**config.mk**
```make
export PLATFORM = ihp-sg13g2
export DESIGN_NAME = hyperbus_arbiter
export DESIGN_NICKNAME = d
export VERILOG_FILES = /design/src/rtl/hyperbus_arbiter.sv
export SDC_FILE = /design/constraint.sdc
export NUM_CORES = 1
export LEC_CHECK = 0
export BUFFER_PORTS_ARGS = -buffer_cell sg13g2_buf_4
export CAP_MARGIN = 20
export CORE_MARGIN = 24
export CORE_UTILIZATION = 43
export CTS_BUF_LIST = sg13g2_buf_16
export CTS_CLUSTER_DIAMETER = 30
export DETAILED_ROUTE_END_ITERATION = 8
export GPL_TIMING_DRIVEN = 0
export PLACE_DENSITY = 0.87
export SYNTH_ARGS = -nofsm -noshare
export SYNTH_HDL_FRONTEND = slang
export SYNTH_SLANG_ARGS = --single-unit
```
**constraint.sdc**
```tcl
create_clock -name clk -period 1.28 [get_ports clk]
set_clock_uncertainty 0.2 [all_clocks]
set_input_delay 0.192 -clock clk [delete_from_list [all_inputs] [get_ports clk]]
set_output_delay 0.192 -clock clk [all_outputs]
set_load 0.02 [all_outputs]
```
**src/rtl/hyperbus_arbiter.sv**
```systemverilog
// rtl/hyperbus_arbiter.sv - round-robin sequencer sharing one hyperbus controller
// Grants one port at a time, runs exactly len words over wrq/rrq, then idles for a guard gap.
module hyperbus_arbiter #(
   parameter int NPORTS      = 2,
   parameter int WIDTH       = 8,
   parameter int ADDR_LENGTH = 32,
   parameter int LEN_WIDTH   = 8,
   parameter int GAP_COUNT   = 4,
   parameter int TIMEOUT     = 255
) (
   input  logic                               clk,
   input  logic                               rstn,
   input  logic [NPORTS-1:0]                  req,
   input  logic [NPORTS-1:0]                  we,
   input  logic [NPORTS-1:0]                  reg_space,
   input  logic [NPORTS*ADDR_LENGTH-1:0]      adr,
   input  logic [NPORTS*LEN_WIDTH-1:0]        len,
   input  logic [NPORTS*2*WIDTH-1:0]          wdat,
   input  logic [NPORTS*(2*WIDTH/8)-1:0]      wmask,
   output logic [NPORTS-1:0]                  wr_ready,
   output logic [2*WIDTH-1:0]                 rd_dat,
   output logic [NPORTS-1:0]                  rd_valid,
   output logic [NPORTS-1:0]                  gnt,
   output logic [NPORTS-1:0]                  done,
   output logic [NPORTS-1:0]                  err,
   output logic [ADDR_LENGTH-1:0]             hb_adr,
   output logic [2*WIDTH-1:0]                 hb_dat,
   output logic [2*WIDTH/8-1:0]               hb_mask,
   output logic                               hb_reg_space,
   output logic                               hb_wrq,
   output logic                               hb_rrq,
   input  logic                               hb_ready,
   input  logic                               hb_valid,
   input  logic [2*WIDTH-1:0]                 hb_rdat
);

   localparam int W  = 2 * WIDTH;
   localparam int MW = W / 8;
   localparam int PW = $clog2(NPORTS);
   localparam int TW = $clog2(TIMEOUT + 1);
   localparam int GW = $clog2(GAP_COUNT + 1) + 1;
   localparam logic [TW-1:0] TO_LAST  = TW'(TIMEOUT - 1);
   localparam logic [GW-1:0] GAP_LAST = GW'((GAP_COUNT > 0) ? GAP_COUNT - 1 : 0);

   typedef enum logic [1:0] {
      IDLE = 2'd0,
      XFER = 2'd1,
      GAP  = 2'd2
   } state_t;

   state_t                 state_q, state_d;
   logic [PW-1:0]          rr_q, rr_d;
   logic [PW-1:0]          g_q, g_d;
   logic                   we_q, we_d;
   logic                   reg_q, reg_d;
   logic [ADDR_LENGTH-1:0] adr_q, adr_d;
   logic [LEN_WIDTH-1:0]   words_q, words_d;
   logic [TW-1:0]          wait_q, wait_d;
   logic [GW-1:0]          gap_q, gap_d;
   logic                   rrq_q, rrq_d;
   logic [NPORTS-1:0]      done_q, done_d;
   logic [NPORTS-1:0]      err_q, err_d;

   logic [PW-1:0]          pick;
   logic                   found;
   logic [PW-1:0]          rr_next;
   logic [LEN_WIDTH-1:0]   len_pick;
   logic                   fin, fin_err;
   logic                   in_xfer, wrq_act, last_word;

   // First requester at or after the rr pointer, wrapping around.
   always_comb begin
      int k;
      k     = 0;
      pick  = '0;
      found = 1'b0;
      for (int i = 0; i < NPORTS; i++) begin
         k = int'(rr_q) + i;
         if (k >= NPORTS) k = k - NPORTS;
         if (!found && req[k]) begin
            found = 1'b1;
            pick  = PW'(k);
         end
      end
   end

   assign rr_next  = (g_q == PW'(NPORTS - 1)) ? '0 : g_q + 1'b1;
   assign len_pick = len[int'(pick)*LEN_WIDTH +: LEN_WIDTH];

   always_ff @(posedge clk) begin
      if (!rstn) begin
         state_q <= IDLE;
         rr_q    <= '0;
         g_q     <= '0;
         we_q    <= 1'b0;
         reg_q   <= 1'b0;
         adr_q   <= '0;
         words_q <= '0;
         wait_q  <= '0;
         gap_q   <= '0;
         rrq_q   <= 1'b0;
         done_q  <= '0;
         err_q   <= '0;
      end else begin
         state_q <= state_d;
         rr_q    <= rr_d;
         g_q     <= g_d;
         we_q    <= we_d;
         reg_q   <= reg_d;
         adr_q   <= adr_d;
         words_q <= words_d;
         wait_q  <= wait_d;
         gap_q   <= gap_d;
         rrq_q   <= rrq_d;
         done_q  <= done_d;
         err_q   <= err_d;
      end
   end

   always_comb begin
      state_d = state_q;
      rr_d    = rr_q;
      g_d     = g_q;
      we_d    = we_q;
      reg_d   = reg_q;
      adr_d   = adr_q;
      words_d = words_q;
      wait_d  = wait_q;
      gap_d   = gap_q;
      rrq_d   = rrq_q;
      done_d  = '0;
      err_d   = '0;
      fin     = 1'b0;
      fin_err = 1'b0;
      case (state_q)
         IDLE: begin
            if (found) begin
               g_d     = pick;
               we_d    = we[pick];
               reg_d   = reg_space[pick];
               adr_d   = adr[int'(pick)*ADDR_LENGTH +: ADDR_LENGTH];
               words_d = (len_pick == '0) ? LEN_WIDTH'(1) : len_pick;
               wait_d  = '0;
               rrq_d   = ~we[pick];
               state_d = XFER;
            end
         end
         XFER: begin
            if (we_q) begin
               if (hb_ready) begin
                  words_d = words_q - 1'b1;
                  fin     = (words_q == LEN_WIDTH'(1));
               end
            end else if (hb_valid) begin
               wait_d  = '0;
               words_d = words_q - 1'b1;
               fin     = (words_q == LEN_WIDTH'(1));
            end else if (wait_q == TO_LAST) begin
               fin     = 1'b1;
               fin_err = 1'b1;
            end else begin
               wait_d = wait_q + 1'b1;
            end
         end
         GAP: begin
            if (gap_q == GAP_LAST) state_d = IDLE;
            else gap_d = gap_q + 1'b1;
         end
         default: state_d = IDLE;
      endcase
      if (fin) begin
         state_d     = GAP;
         rrq_d       = 1'b0;
         done_d[g_q] = 1'b1;
         err_d[g_q]  = fin_err;
         gap_d       = '0;
         rr_d        = rr_next;
      end
   end

   assign in_xfer   = (state_q == XFER);
   assign last_word = (words_q == LEN_WIDTH'(1));
   assign wrq_act   = in_xfer & we_q & (words_q != '0);

   // The final accepted beat drops wrq in the same cycle so the controller sees no extra beat.
   assign hb_wrq       = wrq_act & ~(hb_ready & last_word);
   assign hb_rrq       = rrq_q;
   assign hb_adr       = adr_q;
   assign hb_reg_space = reg_q;
   assign hb_dat       = wdat[int'(g_q)*W +: W];
   assign hb_mask      = wmask[int'(g_q)*MW +: MW];
   assign rd_dat       = hb_rdat;
   assign done         = done_q;
   assign err          = err_q;

   always_comb begin
      gnt      = '0;
      wr_ready = '0;
      rd_valid = '0;
      if (in_xfer) begin
         gnt[g_q]      = 1'b1;
         wr_ready[g_q] = hb_ready & wrq_act;
         rd_valid[g_q] = hb_valid & ~we_q & (words_q != '0);
      end
   end

endmodule
```
# After elaboration in Yosys (flattened, before gate mapping)
# Cells that the tools add are included.
# W data, S select, Z words.
[op_classes]
addsub = 7
n_lt_le_gt_ge = 7
n_eq_ne = 14
n_shift = 4
mux = 45
n_bitwise = 16
n_reduce_logical = 15
[op_table]
columns = ["op", "count"]
rows = [
  ["$mux W8", 9],
  ["$lt A32 B3 Y1 const B", 2],
  ["$mux W32", 2],
  ["$shiftx A64 B7 Y32", 1],
  ["$pmux W8 S2", 2],
  ["$shiftx A32 B6 Y16", 1],
  ["$mux W1", 24],
  ["$shiftx A16 B5 Y8", 1],
  ["$ne A3 B3 Y1 const B", 5],
  ["$mux W2", 6],
  ["$add A8 B1 Y8 const B", 1],
  ["$eq A8 B1 Y1 const B", 1],
  ["$eq A8 B8 Y1 const B", 1],
  ["$logic_not A8 Y1", 1],
  ["$ne A2 B2 Y1 const B", 4],
  ["$reduce_and A4 Y1", 2],
  ["$reduce_bool A8 Y1", 1],
  ["$sub A8 B1 Y8 const B", 1],
  ["$and A1 B1 Y1", 7],
  ["$and A2 B2 Y2", 3],
  ["$not A1 Y1", 6],
  ["$pmux W2 S3", 1],
  ["$reduce_and A2 Y1", 3],
  ["$reduce_and A3 Y1", 2],
  ["other kinds (19)", 21],
]
[totals]
ff_bits = 63
inputBits = 142
out_inout_bits = 79
word_cells = 121

# Longest topological paths before layout
# Gate-level depths: netlist of the first run.
[depth]
word_depth = 14
mapped_depth = 8
ltp_nobuf = 5

# Worst setup path after synthesis of the first run
# OpenSTA, ideal clock, no wires.
[synth_path]
kind = "reg2out"
from = "register state_q[0]"
to = "output port rd_valid[0]"
arrival_time_ns = 0.946
required_ns = 0.888
setup_slack_ns = -0.058
path_stages_with_launch = 7
n_path_buf = 3
cell_sequence = "dfrbpq_1 > buf_8 > nor2b_2 > buf_8 > buf_2 > nand2_1 > nor4_1"
[synth_via]
elab_chain_len = 2
[synth_rtl]
columns = ["element", "line", "rtl"]
rows = [
  ["start, declared", "51", "state_t state_q, state_d;"],
  ["start signal, assigned", "105", "state_q <= state_d;"],
  ["$eq A2 B1 Y1", "181", "assign in_xfer = (state_q == XFER);"],
  ["$mux W2", "200", "if (in_xfer) begin"],
  ["end, declared", "22", "output logic [NPORTS-1:0] rd_valid,"],
]
# No other way between the ends.

# Worst setup path in the final report of the first run
[layout_path]
from = "register state_q[0]"
to = "output port rd_valid[1]"
# The elaborated chain is that of the path after synthesis.

==> out/results.ini, run 1 <==
[run_status]
status=complete, but fails checks
failed_checks=fanout limit, setup timing

[run]
drv_cap=0

[timing]
fin_crit_ns=1.53
fin_tns_setup_ns=-6.59
max-slew-margin-rel=0.914
report.final.hold_viol_count=0
fin_ws_ns=-0.254
period_share=1.20
max_freq_mhz=652
setup_viol=69
worst_pin_slew_ns=0.215
drv_fanout=1
slew_viol_final=0
grt_setup_unrepaired=true

[global_routing]
grt_usage=0.106
gr-total-overflow=0
grt_pass1_wl_mm=35.8
antenna_found_initial=0
grt_pass1_vias=4567
grt_max_degree=17

[critical_path]
critPathMaxFanout=3
endpoint_kind=primary output
critPathLaunchType=flop
cp.arrival_ns=1.14
critPathKind=reg -> out
r2r-start=state_q[0]
worst-r2r-cell-count=10
reg2reg_to=rr_q
required_ns=0.89
cp-startpoint=state_q[0]
crit_end=rd_valid[1]
worst-r2r-setup-slack_ns=-0.19

[logic_synthesis]
synth_seq_cells=63
synth_ff_type=dfrbpq_1
synth.avg_cell_area_um2=16.1
seq_area_frac_synth=0.436
ys_warn_count=1
synthCells=441
syn_area_um2=7090
synth.distinct_cells=33

[pwr]
combPwrFrac=0.228
powerDensity_nw_per_um2=574
seqPwrFrac=0.409
leakagePower_nw=372
p_switching_w=0.00149
swShare=0.207
peakVddDrop_uv=9110
p_int_w=0.00572
clkPwrFrac=0.364
power_w=0.00721

[place]
post_dp_cell_area_um2=10700
gp_congestion=0.647
port_buffers=203
hpwl_mm=18.9
place_ws_ns=-0.482

[clock_network]
cts_tree=built
cts.sinks=63
htree_levels=4
tritoncts.num_buffers=17
cts_root_buffer=buf_16
clk_latency_ns=0.21
clkTransAtPathRegs_ns=0.02
clock_path_buffers=2

[detailed_routing]
drcViolationCount=0
routed_wl_mm=24.9
drt_iter0_markers=299
wl_per_cell_um=31.4
vias=4408
antenna_left=0
via_per_inst=5.55
dr.pass1.iters=4

[final_layout]
fin_area_um2=12600
num_antenna_cells=0
final_nets=937
final_common_cell=buf_4
final_layout_size_suffix_gt1_frac=0.390
syn_to_final_growth_pct=77.2
most-common-layout-cells=207 x buf_4, 63 x tiehi, 59 x buf_1

[floorplan]
rows=33
die_w_um=176
start_util=0.443
fp.dieH_um=176
taps=0
die_area_um2=31100
design.core.area_um2=16000
io_pins=221

[hold_path]
hp-class=in -> reg
hold_depth=4

synth_stat cells (all sizes together) (2+ instances only):
| cell | number | share of area |
|---|---|---|
| dfrbpq | 63 | 0.44 |
| a21oi | 17 | 0.022 |
| nor2b | 5 | 0.0074 |
| nor3 | 9 | 0.015 |
| o21ai | 49 | 0.063 |
| mux2 | 58 | 0.15 |
| and2 | 4 | 0.0051 |
| a22oi | 6 | 0.0092 |
| xor2 | 2 | 0.0041 |
| buf | 48 | 0.067 |
| or2 | 6 | 0.0077 |
| a221oi | 5 | 0.010 |
| nand3 | 13 | 0.017 |
| nor2 | 64 | 0.067 |
| nand3b | 4 | 0.0072 |
| nand4 | 4 | 0.0061 |
| nand2 | 16 | 0.017 |
| a21o | 6 | 0.011 |
| inv | 10 | 0.0077 |
| nor4 | 7 | 0.012 |
| nand2b | 39 | 0.051 |
| and3 | 5 | 0.0090 |
per-stage QoR:
stage          std cells   util  hold slack [ns]
2_1_floorplan        503      -           0.0836
4_1_cts              780  0.772           0.0283
5_1_grt              794  0.785           0.0400
3_3_place_gp         706  0.657           0.0911
6_report             794  0.785           0.0481
3_5_place_dp         729  0.667            0.105
area by class of cell:
class | instances | area (µm²)
clock buffers | 17 | 771
plain buffers | 41 | 537
flip-flops and latches | 63 | 3100
fillers | 555 | 3430
multi-input cells | 319 | 3550
repair buffers | 280 | 4090
tie cells | 63 | 457
clock inverters | 1 | 5.44
inverters | 10 | 54.4
kinds of logic (layout without fill, tap and decap cells):
logic type / after synthesis / in the layout / synth area share
other: 1 / 63 / 0.00102
flip-flops: 63 / 63 / 0.436
buffers and inverters: 58 / 349 / 0.0750
XOR/XNOR: 2 / 2 / 0.00410
multiplexers: 58 / 58 / 0.149
AND/OR/NAND/NOR: 176 / 176 / 0.221
AO/OA/AOI/OAI: 83 / 83 / 0.115
routing by layer:
metal	vias up	GRT usage	wire length, µm	share of wire
Metal5	-	0	0	0
Metal4	0	0.00537	1210	0.048
Metal3	183	0.177	11600	0.47
Metal2	2026	0.251	12100	0.48
Metal1	2199	-	-	-
critical path, cell delays in order, from the launching register on:
cell,delay [ns]
dfrbpq_2,0.19
nor2b_2,0.13
buf_8,0.10
buf_16,0.07
buf_16,0.06
nand3_1,0.12
nor3_2,0.14
buf_4,0.13
power by group through the flow:
stage               Sequential, W  Combinational (W)  Clock (W)
CTS                       0.00294            0.00154    0.00265
finish                    0.00295            0.00164    0.00262
floorplan                 0.00300           0.000615          0
global route              0.00296            0.00174    0.00273
global placement          0.00294            0.00123          0
detailed placement        0.00295            0.00129          0
registers in the layout, summed over array words and instances (netlist names), 2 cells and up:
register  cells
hb_adr       32
wait_q        8
words_q       8
gap_q         4
done          2
err           2
state_q       2
worst min-delay path by stage:
stage	startpoint	to	slack (ns)
after global placement	hb_rrq	hb_rrq	0.09
after floorplan	words_q[7]	words_q[7]	0.08
after detailed placement	hb_rrq	hb_rrq	0.10
final	we[1]	hb_rrq	0.05
after CTS	we[0]	hb_rrq	0.03
after global routing	we[1]	hb_rrq	0.04
repair_timing:
action / 4_1_cts / 5_1_grt
pin swaps: 32 / 16
hold buffers: 3 / 0
resized for setup: 101 / 13
setup endpoints to repair: 81 / 84
hold endpoints to repair: 3 / 0
setup buffers: 35 / 17
(Power assumes the default switching activity.)
==> run 2: changes to the inputs <==
--- a/config.mk
+++ b/config.mk
@@ -6,13 +6,13 @@
 export NUM_CORES = 1
 export LEC_CHECK = 0
 export BUFFER_PORTS_ARGS = -buffer_cell sg13g2_buf_4
-export CAP_MARGIN = 20
 export CORE_MARGIN = 24
 export CORE_UTILIZATION = 43
 export CTS_BUF_LIST = sg13g2_buf_16
 export CTS_CLUSTER_DIAMETER = 30
 export DETAILED_ROUTE_END_ITERATION = 8
 export GPL_TIMING_DRIVEN = 0
+export MAX_ROUTING_LAYER = Metal4
 export PLACE_DENSITY = 0.87
 export SYNTH_ARGS = -nofsm -noshare
 export SYNTH_HDL_FRONTEND = slang
==> constraint.sdc (replaced) <==
create_clock -name clk -period 1.28 [get_ports clk]
set_clock_uncertainty 0.2 [all_clocks]
set_input_delay 0.128 -clock clk [delete_from_list [all_inputs] [get_ports clk]]
set_output_delay 0.128 -clock clk [all_outputs]
set_load 0.02 [all_outputs]
==> run 2 against run 1 <==
Net effect:
- non-clock buffer count is 12 lower
- sequential cell count did not move
- maximum frequency rose by 8.7%
- utilization decreased by 1.3 points
- wire length down 0.12%
- the run still ends with fanout limit, setup timing unresolved
- power is 0.40% lower
==> out/results.ini, run 2 (synthesis gave the netlist of run 1 again) <==
[run_status]
status=complete, but fails checks
failed_checks=fanout limit, setup timing

[critical_path]
cp.arrival_ns=1.08  ; -0.06 ns
crit_slowest_cell=dfrbpq_2
slowest_delay_ns=0.19  ; about the same
path_cells=nor2b_2, buf_8, buf_16, nand3_1, nor3_2, buf_4
endpoint_kind=primary output
cp-startpoint=state_q[0]
r2r-start=we_q
critPathKind=reg -> out
required_ns=0.95  ; +0.06 ns
critPathMaxFanout=5  ; +2
critical-path-top-delay-family=simple AND/OR/NAND/NOR gates
cp_num_buf_inv=3  ; -1
critPathLaunchType=flop

[clock_network]
cts.sinks=63  ; unchanged
clk_latency_ns=0.21  ; about the same
cts_tree=built
htree_levels=4  ; unchanged
cts_root_buffer=buf_16
clkTransAtPathRegs_ns=0.02  ; about the same
clock_path_buffers=2  ; unchanged
tritoncts.num_buffers=17  ; unchanged

[detailed_routing]
wl_per_cell_um=31.9  ; +1.4%
vias=4356  ; -1.2%
wl_metal3_mm=11.6  ; -0.51%
dr.pass1.iters=4  ; unchanged
drcViolationCount=0  ; unchanged
antenna_left=0  ; unchanged
route.metal4.wl_mm=1.26  ; +4.2%
routed_wl_mm=24.9  ; -0.12%
wl_metal2_mm=12.1  ; -0.17%
via_per_inst=5.57  ; +0.34%
drt_iter0_markers=330  ; +10%

[run]
drv_cap=0  ; unchanged

[timing]
slew_viol_final=0  ; unchanged
grt_setup_unrepaired=true
drv_fanout=1  ; unchanged
whs_ns=0.0253  ; -0.0227 ns
setup_viol=58  ; -16%
period_share=1.10  ; -0.0960
max-slew-margin-rel=0.915  ; +0.00103
fin_ws_ns=-0.131  ; +0.123 ns
report.final.hold_viol_count=0  ; unchanged
fin_crit_ns=1.41  ; -0.123 ns
worst_pin_slew_ns=0.213  ; -0.00258 ns
max_freq_mhz=709  ; +8.7%

[pwr]
peakVddDrop_uv=11400  ; +25%
swShare=0.210  ; +0.00273
p_switching_w=0.00151  ; +0.92%
p_int_w=0.00568  ; -0.74%
leakagePower_nw=375  ; +0.74%
seqPwrFrac=0.411  ; +0.002
clkPwrFrac=0.367  ; +0.003
combPwrFrac=0.223  ; -0.005
powerDensity_nw_per_um2=581  ; +1.2%

[place]
gp_congestion=0.825  ; +28%
post_dp_cell_area_um2=10600  ; -0.17%
hpwl_mm=19.2  ; +1.6%
port_buffers=203  ; unchanged

[floorplan]
io_pins=221  ; unchanged
die_w_um=176  ; unchanged
rows=33  ; unchanged
fp.dieH_um=176  ; unchanged
taps=0  ; unchanged
die_area_um2=31100  ; unchanged
start_util=0.443  ; unchanged
design.core.area_um2=16000  ; unchanged

[final_layout]
final_util=0.773  ; -0.0126
fin_area_um2=12400  ; -1.6%
final_layout_size_suffix_gt1_frac=0.400  ; +0.00983
largest_reg_flops=32  ; unchanged
most-common-layout-cells=207 x buf_4, 63 x tiehi, 58 x dfrbpq_1
final_common_cell=buf_4
syn_to_final_growth_pct=74.4
fillCellCount=589  ; +6.1%
final_nets=925  ; -1.3%
num_antenna_cells=0  ; unchanged

[hold_path]
hp-class=in -> reg
hold_start=adr[4]

[global_routing]
antenna_found_initial=0  ; unchanged
grt_max_degree=17  ; unchanged
gr-total-overflow=0  ; unchanged
grt_pass1_wl_mm=35.5  ; -0.88%
grt_pass1_vias=4500  ; -1.5%
grt_usage=0.146  ; +0.0403

## run 2: path summary, 6_finish.rpt
| path | end | slack [ns] | depth (start not counted) |
|---|---|---|---|
| max | rd_valid[1] | -0.13 | 6 |
| min | hb_adr[4] | 0.03 | 4 |
| max reg2reg | gap_q[2] | -0.11 | 7 |
| min reg2reg | rr_q | 0.11 | 2 |
## run 2: cell type report
type / instances / area (µm²) / area share
Timing Repair Buffer: 266 / 3840 / 0.311
Multi-Input combinational cell: 319 / 3580 / 0.290
Sequential cell: 63 / 3100 / 0.251
Clock buffer: 17 / 771 / 0.0624
Buffer: 43 / 555 / 0.0449
Tie cell: 63 / 457 / 0.0370
Inverter: 10 / 54.4 / 0.00441
Clock inverter: 1 / 5.44 / 0.000441
## run 2: worst min-delay path, stage by stage
cell and delay (ns):
buf_4 0.06, mux2_1 0.11, o21ai_1 0.08, nor2_1 0.03
## run 2: what timing repair did
item,CTS,global route
hold endpoints to repair,7,0
hold buffers,6,0
pin swaps,25,20
setup endpoints to repair,81,83
resized for setup,93,18
setup buffers,21,14
## run 2: power groups by stage
stage	clock network [W]	logic (W)	registers (W)
3_5_place_dp	0	0.00130	0.00295
3_3_place_gp	0	0.00123	0.00294
4_1_cts	0.00265	0.00152	0.00294
5_1_grt	0.00274	0.00170	0.00296
6_report	0.00263	0.00160	0.00295
2_1_floorplan	0	0.000613	0.00300
## run 2: stage by stage
| step | total power (W) | std cells | setup TNS (ns) | setup WS, ns |
|---|---|---|---|---|
| floorplan | 0.00361 | 503 | 0 | 0.00589 |
| global placement | 0.00418 | 706 | -0.192 | -0.0793 |
| detailed placement | 0.00425 | 729 | -11.24 | -0.416 |
| CTS | 0.00711 | 770 | -4.82 | -0.250 |
| global route | 0.00740 | 782 | -7.66 | -0.190 |
| finish | 0.00718 | 782 | -2.79 | -0.131 |
## run 2: routing by layer
layer / track usage / part of all wire
Metal3: 0.173 / 0.46
Metal5: - / 0
Metal4: 0.00435 / 0.050
Metal2: 0.254 / 0.48
==> run 3: changes to the inputs <==
==> constraint.sdc (replaced) <==
create_clock -name clk -period 1.28 [get_ports clk]
set_clock_uncertainty 0.2 [all_clocks]
set_input_delay 0.128 -clock clk [delete_from_list [all_inputs] [get_ports clk]]
set_output_delay 0.128 -clock clk [all_outputs]
set_load 0.005 [all_outputs]
==> run 3 against run 2 <==
Net effect:
- the run still ends with fanout limit, setup timing unresolved
- global-route usage is 0.52 points higher
- critical path depth is 4 higher
- clock power hardly changed
- non-clock buffer count is 14 higher
- cell count is 1.8% higher
- first-iteration DRC count is 0.91% higher
- final area is 5.1% higher
- via count is 6.8% higher
- critical endpoint is now hb_adr[31]
- highest routed layer unchanged
==> out/results.ini, run 3 (synthesis gave the netlist of run 1 again) <==
[run_status]
status=complete, but fails checks
failed_checks=fanout limit, setup timing

[timing]
period_share=1.18  ; +0.0800
max_freq_mhz=661  ; -6.8%
whs_ns=0.0163  ; -0.00909 ns
grt_setup_unrepaired=true
setup_viol=65  ; +12%
drv_fanout=1  ; unchanged
fin_ws_ns=-0.233  ; -0.102 ns
worst_pin_slew_ns=0.227  ; +0.0138 ns
max-slew-margin-rel=0.910  ; -0.00552
fin_crit_ns=1.51  ; +0.102 ns
slew_viol_final=0  ; unchanged
report.final.hold_viol_count=0  ; unchanged

[clock_network]
clkTransAtPathRegs_ns=0.02  ; about the same
cts_tree=built
clock_path_buffers=2  ; unchanged
htree_levels=4  ; unchanged
cts_root_buffer=buf_16
clk_latency_ns=0.22  ; about the same
tritoncts.num_buffers=17  ; unchanged
cts.sinks=63  ; unchanged

[pwr]
seqPwrFrac=0.403  ; -0.008
leakagePower_nw=361  ; -3.7%
clkPwrFrac=0.363  ; -0.004
p_int_w=0.00583  ; +2.8%
swShare=0.205  ; -0.00419
combPwrFrac=0.235  ; +0.012
p_switching_w=0.00151  ; +0.17%
powerDensity_nw_per_um2=565  ; -2.7%
peakVddDrop_uv=9400  ; -17%

[place]
gp_congestion=0.825  ; unchanged
hpwl_mm=19.2  ; unchanged
post_dp_cell_area_um2=10600  ; unchanged
port_buffers=203  ; unchanged

[detailed_routing]
dr.pass1.iters=5  ; +1
wl_per_cell_um=34.6  ; +8.7%
drcViolationCount=0  ; unchanged
antenna_left=0  ; unchanged
routed_wl_mm=27.6  ; +11%
drt_iter0_markers=333  ; +0.91%
vias=4653  ; +6.8%
via_per_inst=5.85  ; +4.9%

[critical_path]
path_cells=buf_8, buf_8, nor2_2, buf_2, nand2_2, buf_16, buf_16, buf_16, o21ai_1, nor2_1
worst-r2r-setup-slack_ns=-0.23  ; -0.12 ns
crit_slowest_cell=dfrbpq_2
critPathMaxFanout=8  ; +3
cp.arrival_ns=1.39  ; +0.31 ns
cp_num_buf_inv=6  ; +3
endpoint_kind=flop
critPathLaunchType=flop
cp_common_cell=buf_16
crit_end=hb_adr[31]
critPathKind=reg -> reg
crit_cells=10  ; +4
cp-startpoint=state_q[0]
slowest_delay_ns=0.19  ; about the same
r2r-start=state_q[0]
required_ns=1.15  ; +0.20 ns
reg2reg_to=hb_adr[31]
worst-r2r-cell-count=10  ; +3
critical-path-top-delay-family=buffers and inverters

[floorplan]
io_pins=221  ; unchanged
die_area_um2=31100  ; unchanged
fp.dieH_um=176  ; unchanged
taps=0  ; unchanged
design.core.area_um2=16000  ; unchanged
die_w_um=176  ; unchanged
rows=33  ; unchanged
start_util=0.443  ; unchanged

[final_layout]
most-common-layout-cells=208 x buf_4, 63 x tiehi, 58 x dfrbpq_1
final_nets=939  ; +1.5%
final_common_cell=buf_4
fillCellCount=517  ; -12%
num_antenna_cells=0  ; unchanged
syn_to_final_growth_pct=83.2
largest_reg_flops=32  ; unchanged
fin_area_um2=13000  ; +5.1%
final_layout_size_suffix_gt1_frac=0.408  ; +0.00804

[global_routing]
grt_pass1_wl_mm=36.7  ; +3.4%
grt_max_degree=17  ; unchanged
gr-total-overflow=0  ; unchanged
grt_pass1_vias=4590  ; +2.0%
antenna_found_initial=0  ; unchanged
grt_usage=0.152  ; +0.00520

[hold_path]
hp-class=in -> reg

[run]
drv_cap=0  ; unchanged

==> run 3: worst reg2reg max path: cells and delay by family (launching register included) <==
kind,cells,stage delay (ns)
buffers and inverters,6,0.53
AND/OR/NAND/NOR,3,0.28
flip-flops,1,0.19
AO/OA/AOI/OAI,1,0.16
==> run 3: through the flow <==
step | setup slack [ns] | utilization | TNS, ns | power (W) | cells
floorplan | 0.0690 | - | 0 | 0.00350 | 503
global placement | -0.0660 | 0.656 | -0.151 | 0.00407 | 706
detailed placement | -0.403 | 0.666 | -11.03 | 0.00414 | 729
CTS | -0.239 | 0.775 | -9.72 | 0.00705 | 780
global route | -0.295 | 0.812 | -10.03 | 0.00755 | 796
finish | -0.233 | 0.812 | -6.48 | 0.00734 | 796
==> run 3: cell type report <==
class / instances / area (µm²) / area share
repair buffers: 281 / 4320 / 0.333
plain buffers: 42 / 662 / 0.0510
tie cells: 63 / 457 / 0.0352
multi-input cells: 319 / 3610 / 0.278
inverters: 10 / 54.4 / 0.00419
clock buffers: 17 / 771 / 0.0594
flip-flops and latches: 63 / 3100 / 0.238
clock inverters: 1 / 5.44 / 0.000419
==> run 3: worst min-delay path by stage <==
| stage | from | to | slack (ns) | cells after the start |
|---|---|---|---|---|
| floorplan | hb_valid | err[1] | 0.07 | 3 |
| global placement | hb_rrq | hb_rrq | 0.09 | 2 |
| detailed placement | hb_rrq | hb_rrq | 0.10 | 2 |
| CTS | adr[57] | hb_adr[25] | 0.005 | 4 |
| global route | adr[22] | hb_adr[22] | -0.009 | 4 |
| finish | adr[58] | hb_adr[26] | 0.02 | 4 |
==> run 3: timing repair <==
| action | in CTS | in global routing |
|---|---|---|
| hold buffers | 6 | 1 |
| resized for setup | 103 | 47 |
| hold endpoints to repair | 7 | 1 |
| endpoints found under the setup margin | 81 | 83 |
| cloned | 0 | 0 |
| setup buffers | 32 | 20 |
| pin swaps | 29 | 33 |
==> run 3: per-layer routing <==
| metal | GRT usage | wire length (µm) | vias up | share of wire |
|---|---|---|---|---|
| Metal5 | - | 0 | - | 0 |
| Metal4 | 0.00522 | 1960 | 0 | 0.071 |
| Metal3 | 0.176 | 12500 | 285 | 0.45 |
| Metal2 | 0.266 | 13100 | 2162 | 0.48 |
| Metal1 | - | - | 2206 | - |
==> run 3: power by group through the flow <==
stage / logic (W) / clock network, W / registers (W)
4_1_cts: 0.00146 / 0.00265 / 0.00294
3_3_place_gp: 0.00113 / 0 / 0.00294
2_1_floorplan: 0.000570 / 0 / 0.00293
6_report: 0.00172 / 0.00266 / 0.00296
5_1_grt: 0.00182 / 0.00277 / 0.00296
3_5_place_dp: 0.00119 / 0 / 0.00295
